--- config.mk ---
export PLATFORM = ihp-sg13g2
export DESIGN_NAME = forward_hazard_unit
export DESIGN_NICKNAME = d
export VERILOG_FILES = /design/src/rtl/fwd_pkg.sv /design/src/rtl/fwd_select.sv /design/src/rtl/forward_hazard_unit.sv
export SDC_FILE = /design/constraint.sdc
export NUM_CORES = 1
export LEC_CHECK = 0
export ABC_AREA = 1
export ABC_CLOCK_PERIOD_IN_PS = 1000
export CELL_PAD_IN_SITES_DETAIL_PLACEMENT = 0
export CELL_PAD_IN_SITES_GLOBAL_PLACEMENT = 1
export CORE_AREA = 20 20 108 111
export DETAILED_ROUTE_END_ITERATION = 12
export DIE_AREA = 0 0 128 131
export DONT_BUFFER_PORTS = 1
export PLACE_DENSITY_LB_ADDON = 0.1
export SYNTH_ARGS = -nofsm -noshare
export SYNTH_HDL_FRONTEND = slang
export SYNTH_SLANG_ARGS = --single-unit
--- constraint.sdc ---
create_clock -name CLOCK -period 1 [get_ports CLOCK]
set_input_delay 0.2 -clock CLOCK [delete_from_list [all_inputs] [get_ports CLOCK]]
set_output_delay 0.2 -clock CLOCK [all_outputs]
set_load 0.1 [all_outputs]
--- src/rtl/fwd_pkg.sv ---
// Shared types and select codes for the EXE forwarding / hazard unit.
package fwd_pkg;

  localparam int ADDR_W = 5;

  localparam logic [1:0] SEL_IDEX  = 2'b00;
  localparam logic [1:0] SEL_MEMWB = 2'b01;
  localparam logic [1:0] SEL_EXMEM = 2'b10;

  localparam logic [ADDR_W-1:0] REG_ZERO = '0;

  typedef struct packed {
    logic              valid;
    logic [ADDR_W-1:0] rs;
    logic [ADDR_W-1:0] rt;
    logic              usesRs;
    logic              usesRt;
    logic [ADDR_W-1:0] dest;
    logic              regWrite;
    logic              memRead;
  } exeRec_t;

  typedef struct packed {
    logic              valid;
    logic [ADDR_W-1:0] dest;
    logic              regWrite;
  } destRec_t;

endpackage

--- src/rtl/fwd_select.sv ---
// Operand source select for one EXE operand.
module fwd_select
  import fwd_pkg::*;
(
  input  logic              exeValid,
  input  logic              uses,
  input  logic [ADDR_W-1:0] srcAddr,
  input  destRec_t          memRec,
  input  destRec_t          wbRec,
  output logic [1:0]        sel
);

  logic memHit;
  logic wbHit;

  assign memHit = exeValid & uses & memRec.valid & memRec.regWrite
                & (memRec.dest != REG_ZERO)
                & (memRec.dest == srcAddr);

  assign wbHit = exeValid & uses & wbRec.valid & wbRec.regWrite
               & (wbRec.dest != REG_ZERO)
               & (wbRec.dest == srcAddr);

  // Younger producer in MEM takes priority over WB.
  always_comb begin
    sel = SEL_IDEX;
    if (memHit) begin
      sel = SEL_EXMEM;
    end else if (wbHit) begin
      sel = SEL_MEMWB;
    end
  end

endmodule

--- src/rtl/forward_hazard_unit.sv ---
// Forwarding select and load-use stall unit beside the ID/EXE register.
// Optional HI/LO interlock enabled with `define HILO_INTERLOCK_EN.
module forward_hazard_unit
  import fwd_pkg::*;
#(
  parameter int REG_ADDR_W   = ADDR_W,
  parameter int MULT_LATENCY = 4
) (
  input  logic                  CLOCK,
  input  logic                  RESET,
  input  logic                  Freeze_IN,
  input  logic                  ID_Valid_IN,
  input  logic [REG_ADDR_W-1:0] ID_RsAddr_IN,
  input  logic [REG_ADDR_W-1:0] ID_RtAddr_IN,
  input  logic                  ID_UsesRs_IN,
  input  logic                  ID_UsesRt_IN,
  input  logic [REG_ADDR_W-1:0] ID_DestAddr_IN,
  input  logic                  ID_RegWrite_IN,
  input  logic                  ID_MemRead_IN,
  input  logic                  ID_IsMultDiv_IN,
  input  logic                  ID_ReadsHiLo_IN,
  output logic [1:0]            aSelect_OUT,
  output logic [1:0]            bSelect_OUT,
  output logic                  Stall_OUT
);

  exeRec_t  exeQ;
  exeRec_t  idRec;
  destRec_t memQ;
  destRec_t wbQ;

  logic rsHit;
  logic rtHit;
  logic loadUse;
  logic hiloStall;

  assign idRec = '{
    valid:    ID_Valid_IN,
    rs:       ID_RsAddr_IN,
    rt:       ID_RtAddr_IN,
    usesRs:   ID_UsesRs_IN,
    usesRt:   ID_UsesRt_IN,
    dest:     ID_DestAddr_IN,
    regWrite: ID_RegWrite_IN,
    memRead:  ID_MemRead_IN
  };

  always_ff @(posedge CLOCK or negedge RESET) begin
    if (!RESET) begin
      exeQ <= '0;
      memQ <= '0;
      wbQ  <= '0;
    end else if (!Freeze_IN) begin
      wbQ  <= memQ;
      memQ <= '{valid: exeQ.valid, dest: exeQ.dest,
                regWrite: exeQ.regWrite};
      exeQ <= Stall_OUT ? '0 : idRec;
    end
  end

  fwd_select uSelA (
    .exeValid (exeQ.valid),
    .uses     (exeQ.usesRs),
    .srcAddr  (exeQ.rs),
    .memRec   (memQ),
    .wbRec    (wbQ),
    .sel      (aSelect_OUT)
  );

  fwd_select uSelB (
    .exeValid (exeQ.valid),
    .uses     (exeQ.usesRt),
    .srcAddr  (exeQ.rt),
    .memRec   (memQ),
    .wbRec    (wbQ),
    .sel      (bSelect_OUT)
  );

  assign rsHit = ID_UsesRs_IN & (ID_RsAddr_IN == exeQ.dest);
  assign rtHit = ID_UsesRt_IN & (ID_RtAddr_IN == exeQ.dest);

  assign loadUse = ID_Valid_IN & exeQ.valid & exeQ.memRead
                 & exeQ.regWrite & (exeQ.dest != REG_ZERO)
                 & (rsHit | rtHit);

`ifdef HILO_INTERLOCK_EN
  localparam logic [3:0] HILO_LOAD = 4'(MULT_LATENCY - 1);

  logic [3:0] hiloCnt;

  // Reload only when the mult/div actually enters EXE.
  always_ff @(posedge CLOCK or negedge RESET) begin
    if (!RESET) begin
      hiloCnt <= '0;
    end else if (!Freeze_IN) begin
      if (!Stall_OUT && ID_Valid_IN && ID_IsMultDiv_IN) begin
        hiloCnt <= HILO_LOAD;
      end else if (hiloCnt != 4'd0) begin
        hiloCnt <= hiloCnt - 4'd1;
      end
    end
  end

  assign hiloStall = (hiloCnt != 4'd0) & ID_Valid_IN
                   & ID_ReadsHiLo_IN;
`else
  logic unusedHiLo;

  assign unusedHiLo = ^{ID_IsMultDiv_IN, ID_ReadsHiLo_IN,
                        MULT_LATENCY[0]};
  assign hiloStall  = 1'b0;
`endif

  always_comb begin
    Stall_OUT = loadUse | hiloStall;
  end

endmodule
==> impl_summary.log, run 1 <==
[metrics] unrepaired setup endpoints after global routing: yes
[metrics] fraction of final layout cells sized beyond drive strength 1: 31.8%
[metrics] number of max-fanout violations in the final report: 0
[metrics] DRT iter0 DRCs: 78
[metrics] number of levels in the clock H-tree: 3
[metrics] count of state elements after synthesis: 34
[metrics] yosys warns: 1
[metrics] internal power of the cells: 2540 uW
[metrics] relative slew slack: 91.6%
[metrics] Pwr per Cell Area: 724 mW/mm2
[metrics] row cnt: 23
[metrics] synthesized cell area: 0.00366 mm2
[metrics] crit end category: output port
[metrics] total routing resource utilization after global routing: 5.82%
[metrics] mean instance size in the synthesized netlist: 15.0 um2
[metrics] Congestion Overflow GR: 0
[metrics] number of buffers added to fix hold violations after cts: 0
[metrics] number of remaining DRC errors: 0
[metrics] maximum root-to-sink buffer count: 2
[metrics] core region area: 0.00764 mm2
[metrics] detailed-placement wirelength estimate: 4680 um
[metrics] non-filler instance count after layout: 283
[metrics] wire length of the first global-routing pass: 10600 um
[metrics] full die area: 0.0168 mm2
[metrics] layer with the highest usage after global routing: Metal2
[metrics] largest fanout on the critical path: 4
[metrics] top cells by area in the synthesized netlist: dfrbpq_1 (45%), nand2_2 (12%), nand2_1 (8.9%), xnor2_1 (6.7%), nor2b_1 (4.7%)
[metrics] Metal2 wire length: 3410 um
[metrics] quantity of I/O buffers inserted on ports: 0
[metrics] total routed wirelength: 6500 um
[metrics] Sequential Power Share: 66.1%
[metrics] average via count per standard cell: 5.74
[metrics] Metal4 routing resource usage after global routing: 0.218%
[metrics] Metal2 track demand over resource: 14.6%
[metrics] Chip Height: 131 um
[metrics] Net Switching: 601 uW
[metrics] part of the total power dissipated in the clock network: 22.5%
[metrics] data required time at the worst endpoint: 0.80 ns
[metrics] WL Metal3: 2830 um
[metrics] root buffer selected by CTS: buf_4
[metrics] number of cells produced by synthesis: 245
[metrics] Pre-Repair DR Iteration Count: 4
[metrics] predominant post-synthesis flop cell: dfrbpq_1
[metrics] initial antenna violation count: 0
[metrics] cell leakage power: 0.235 uW
[metrics] area fraction of the dominant cell type after synthesis: 45.5%
[metrics] power share of the combinational group: 11.4%
[metrics] final routed wire length divided by cell count: 23.0 um
[metrics] share of total power consumed by net switching: 19.1%
[metrics] area used by sequential logic in the layout: 0.00169 mm2
[metrics] final clock period utilization by the worst path: 128%
[metrics] via count: 1625
[metrics] # IOs: 30
[metrics] Worst-path clk slew: 0.04 ns
[metrics] starting density of the core: 48.0%
[metrics] slew of the pin with the lowest slew margin: 0.210 ns
[metrics] critical path class: flop to output port
[metrics] highest ir drop seen on vdd: 4020 uV
[metrics] layout overhead on the synthesized area: 18.4%
[metrics] number of clock buffers inserted by TritonCTS: 9
[metrics] Min Clock Period, post-route: 1.28 ns
[metrics] most frequent cells in the layout: nand2_2 (42), nand2_1 (42), buf_1 (21), dfrbpq_1 (21), inv_1 (20)
[metrics] post-layout power: 3140 uW
[metrics] Clock Latency Late Sink: 0.23 ns
[metrics] die width: 128 um
[metrics] largest area contributor in the synthesized netlist: dfrbpq_1
[metrics] max-slew violation total from the final report: 0
[metrics] Hold Path Class: primary input to flop
[metrics] number of sinks handled by clock tree synthesis: 34
[metrics] maximum achievable frequency: 779 MHz
[metrics] result of the run: complete, but fails checks
[metrics] count of maximum capacitance violations: 0
[metrics] element type at the critical path start: flop
[metrics] post-layout net count: 303
[metrics] Post-Place Cells: 264
[metrics] weighted congestion at the end of routability-driven global placement: 0.505
[metrics] post-synth cell types: 21
[metrics] WP data arrival: 1.08 ns
[metrics] count of inserted antenna diode cells: 0
[metrics] total of endpoints with negative setup slack in the final report: 25
[metrics] via count of the first global-routing pass: 1729
[metrics] sum of Metal4 wire segment lengths after detailed routing: 248 um
[metrics] number of antenna-violating nets in the routed design: 0
[metrics] tap cell count: 0
[metrics] portion of the post-synthesis area used by sequential elements: 45.5%
[metrics] maximum number of pins on one net before global-route repair: 69
[metrics] CTS tree: built
[metrics] worst setup slack after layout: -0.284 ns
[metrics] fill cell total of the finished layout: 429
[metrics] final hold vios: 0
[metrics] footprint of the multi-input gates: 0.00181 mm2
[metrics] fraction of Metal3 tracks used by global routing: 9.01%
[metrics] net count after synthesis: 270
[metrics] failing checks: setup timing
[metrics] Worst Clk Skew: 0.00505 ns
-- cells by family after synthesis --
family	share of synthesized area [%]
compound gates	5.59
flops	45.5
buf+inv	6.79
simple gates	33.4
xor+xnor	8.72
-- metal layers --
metal | vias up | share of wire (%)
Metal1 | 871 | -
Metal2 | 721 | 53
Metal3 | 33 | 44
Metal4 | 0 | 3.8
Metal5 | - | 0
-- final timing paths --
path / startpoint / end / slack, ns / cells past startpoint
max in group asynchronous: RESET / exeQ[0] / 0.89 / 0
worst max-delay path: exeQ[19] / bSelect_OUT[1] / -0.28 / 7
worst max register to register: exeQ[19] / exeQ[8] / -0.17 / 9
worst min-delay path: Freeze_IN / memQ[3] / 0.05 / 1
worst min register to register: wbQ[0] / wbQ[0] / 0.29 / 2
min in group asynchronous: RESET / wbQ[1] / 0.08 / 0
-- stage by stage --
| step | cell area, um2 | hold WS, ns | util, % | setup slack [ns] | TNS (ns) |
|---|---|---|---|---|---|
| 3_5_place_dp | 3930 | 0.276 | 51.5 | -0.0760 | -1.24 |
| 3_3_place_gp | 3930 | 0.273 | 51.5 | -0.0582 | -0.855 |
| 5_1_grt | 4340 | 0.0448 | 56.8 | -0.362 | -6.31 |
| 2_1_floorplan | 3720 | 0.263 | - | -0.208 | -0.366 |
| 6_report | 4340 | 0.0540 | 56.8 | -0.284 | -4.45 |
| 4_1_cts | 4320 | 0.0756 | 56.5 | -0.284 | -4.19 |
-- critical path: stages (launching register included) --
cell and delay, ns:
dfrbpq_2 0.20, buf_8 0.07, nand2_2 0.06, a21oi_2 0.07, nand4_1 0.15, nor2_2 0.13
buf_8 0.10, buf_16 0.08
-- timing repair --
action / in CTS / in global routing
setup endpoints to repair: 25 / 25
pin swaps: 5 / 2
setup buffers: 3 / 0
gates resized for setup: 25 / 4
-- power groups by stage --
| stage | Combinational (uW) | Sequential, uW | Clock [uW] |
|---|---|---|---|
| after floorplan | 277 | 2070 | 0 |
| after global placement | 333 | 2090 | 0 |
| after detailed placement | 341 | 2090 | 0 |
| after CTS | 353 | 2070 | 726 |
| after global routing | 404 | 2080 | 782 |
| final | 359 | 2070 | 706 |
-- registers in the layout, summed over array words and instances (netlist names) --
register,cells
wbQ,7
exeQ,20
memQ,7
-- Yosys cell counts (3+ instances only) --
cell type,instances
a22oi_1,3
nand4_1,4
nor2_1,16
a21oi_1,9
xor2_1,5
buf_1,5
o21ai_1,10
inv_1,16
xnor2_1,17
nand2_2,39
dfrbpq_1,34
nand2_1,45
buf_8,3
nand3_1,7
nor2b_1,19
nor3_1,7
-- final cells by class --
class / count / share of cell area (%)
Clock buffer: 10 / 3.18
Clock inverter: 6 / 0.753
Inverter: 17 / 2.51
Multi-Input combinational cell: 182 / 41.8
Sequential cell: 34 / 38.9
Timing Repair Buffer: 34 / 12.8
Note: power is estimated with default switching activity, not from simulation.
==> run 2, diff against run 1 <==
--- a/config.mk
+++ b/config.mk
@@ -9,9 +9,9 @@
 export ABC_CLOCK_PERIOD_IN_PS = 1000
 export CELL_PAD_IN_SITES_DETAIL_PLACEMENT = 0
 export CELL_PAD_IN_SITES_GLOBAL_PLACEMENT = 1
-export CORE_AREA = 20 20 108 111
+export CORE_AREA = 25 25 113 116
 export DETAILED_ROUTE_END_ITERATION = 12
-export DIE_AREA = 0 0 128 131
+export DIE_AREA = 0 0 138 141
 export DONT_BUFFER_PORTS = 1
 export PLACE_DENSITY_LB_ADDON = 0.1
 export SYNTH_ARGS = -nofsm -noshare
==> run 2 against run 1 <==
Against the previous run: largest cell class unchanged; highest routed layer unchanged; critical endpoint unchanged; first-iteration DRC count rose by 13%; register-to-register slack worse by 0.03 ns; the flow still finishes with violations (setup timing); non-clock buffer count grew 3.
==> impl_summary.log, run 2 (same netlist as run 1, synthesis figures left out) <==
[metrics] largest registers ranked by flip-flop count: exeQ x20, memQ x7, wbQ x7
[metrics] number of remaining DRC errors: 0
[metrics] count of inserted antenna diode cells: 0
[metrics] FF-to-FF path depth: 10
[metrics] startpoint of the tightest hold check path: Freeze_IN
[metrics] worst setup slack after layout: -0.310 ns
[metrics] largest fanout on the critical path: 2
[metrics] Pre-Repair DR Iteration Count: 4
[metrics] quantity of I/O buffers inserted on ports: 0
[metrics] weighted congestion at the end of routability-driven global placement: 0.470
[metrics] reg-to-reg critical path endpoint: exeQ[8]
[metrics] root buffer selected by CTS: buf_4
[metrics] failing checks: setup timing
[metrics] final routed wire length divided by cell count: 23.8 um
[metrics] final clock period utilization by the worst path: 131%
[metrics] number of max-fanout violations in the final report: 0
[metrics] data required time at the worst endpoint: 0.80 ns
[metrics] wire length of the first global-routing pass: 10800 um
[metrics] critical path class: flop to output port
[metrics] relative slew slack: 93.8%
[metrics] Hold Path Class: primary input to flop
[metrics] Cells on Worst Hold Path: 1
[metrics] post-layout power: 3160 uW
[metrics] via count: 1652
[metrics] fill cell total of the finished layout: 416
[metrics] Congestion Overflow GR: 0
[metrics] starting density of the core: 48.2%
[metrics] Worst-path clk slew: 0.05 ns
[metrics] Pwr per Cell Area: 736 mW/mm2
[metrics] Min-Delay Endpoint: memQ[2]
[metrics] cell leakage power: 0.236 uW
[metrics] total routed wirelength: 6810 um
[metrics] row cnt: 23
[metrics] slew of the pin with the lowest slew margin: 0.155 ns
[metrics] total routing resource utilization after global routing: 4.98%
[metrics] FF-to-FF Start: exeQ[19]
[metrics] number of levels in the clock H-tree: 3
[metrics] DRT iter0 DRCs: 88
[metrics] final hold slack: 0.0513 ns
[metrics] max-slew violation total from the final report: 0
[metrics] unrepaired setup endpoints after global routing: yes
[metrics] total of endpoints with negative setup slack in the final report: 25
[metrics] via count of the first global-routing pass: 1726
[metrics] detailed-placement wirelength estimate: 4910 um
[metrics] WP data arrival: 1.11 ns
[metrics] tap cell count: 0
[metrics] fraction of final layout cells sized beyond drive strength 1: 32.2%
[metrics] initial antenna violation count: 0
[metrics] Chip Height: 141 um
[metrics] # IOs: 30
[metrics] number of sinks handled by clock tree synthesis: 34
[metrics] Clock Latency Late Sink: 0.23 ns
[metrics] final hold vios: 0
[metrics] average via count per standard cell: 5.78
[metrics] result of the run: complete, but fails checks
[metrics] count of maximum capacitance violations: 0
[metrics] element type at the critical path start: flop
[metrics] crit end category: output port
[metrics] maximum number of pins on one net before global-route repair: 69
[metrics] number of antenna-violating nets in the routed design: 0
[metrics] register with the highest flop count: exeQ
[metrics] flip-flop count of the largest register after layout: 20
[metrics] Worst Clk Skew: 0.00809 ns
[metrics] most frequent cells in the layout: nand2_1 (43), nand2_2 (41), inv_1 (20), buf_1 (20), dfrbpq_1 (20)
[metrics] full die area: 0.0195 mm2
[metrics] CTS tree: built
[metrics] core region area: 0.00760 mm2
[metrics] setup TNS: -4.94 ns
[metrics] worst-case register-to-register setup slack: -0.20 ns
[metrics] maximum achievable frequency: 763 MHz
[metrics] Min Clock Period, post-route: 1.31 ns
[metrics] highest ir drop seen on vdd: 6530 uV
[metrics] layout overhead on the synthesized area: 17.2%
[metrics] maximum root-to-sink buffer count: 2
[metrics] post-layout net count: 306
[metrics] number of clock buffers inserted by TritonCTS: 9
[metrics] die width: 138 um
[metrics] most common cell after layout, fill and taps aside: nand2_1
run 2: cell types whose count changed in the layout (fill, tap and decap cells not counted), sizes merged:
cell and change:
buf +3
run 2: how the worst max path moves through the flow:
stage	start	to	slack, ns	depth (start not counted)
floorplan	wbQ[3]	aSelect_OUT[0]	-0.21	4
global placement	exeQ[6]	exeQ[8]	-0.06	9
detailed placement	exeQ[8]	aSelect_OUT[1]	-0.08	6
CTS	exeQ[8]	aSelect_OUT[1]	-0.27	6
global route	exeQ[19]	bSelect_OUT[1]	-0.39	7
finish	exeQ[19]	bSelect_OUT[1]	-0.31	7
run 2: stage by stage:
stage	instance area, um2	setup slack (ns)	util (%)	cells
5_1_grt	4290	-0.393	56.5	286
6_report	4290	-0.310	56.5	286
3_5_place_dp	3970	-0.0777	52.3	266
4_1_cts	4270	-0.274	56.2	284
3_3_place_gp	3970	-0.0615	52.3	266
2_1_floorplan	3720	-0.208	-	245
run 2: critical path, stage by stage, from the launching register on:
cell and delay, ns:
dfrbpq_2 0.20, buf_8 0.07, nand2_2 0.07, a21oi_2 0.08
nand4_1 0.15, nor2_2 0.11, buf_2 0.11, buf_16 0.09
run 2: power breakdown:
part	switching, uW	internal [uW]
clock network	360	359
registers	87.9	1990
logic	171	192
total	619	2540
run 2: final cells by class:
type | instances | area [um2] | area share [%]
multi-input combinational | 182 | 1800 | 41.9
inverter | 17 | 102 | 2.37
clock buffer | 10 | 138 | 3.21
clock inverter | 6 | 32.7 | 0.761
timing repair buffer | 37 | 532 | 12.4
sequential | 34 | 1690 | 39.4
run 2: what timing repair did:
item                                   in CTS  in global routing
setup endpoints to repair                  25                 25
endpoints found under the hold margin       0                  0
setup buffers                               2                  2
resized for setup                          19                  4
pin swaps                                  12                  8
hold buffers                                0                  0
run 2: routing by layer:
| metal | wire length, um | global-route usage [%] |
|---|---|---|
| Metal2 | 3670 | 12.9 |
| Metal3 | 2980 | 7.61 |
| Metal4 | 161 | 0 |
| Metal5 | 0 | 0 |
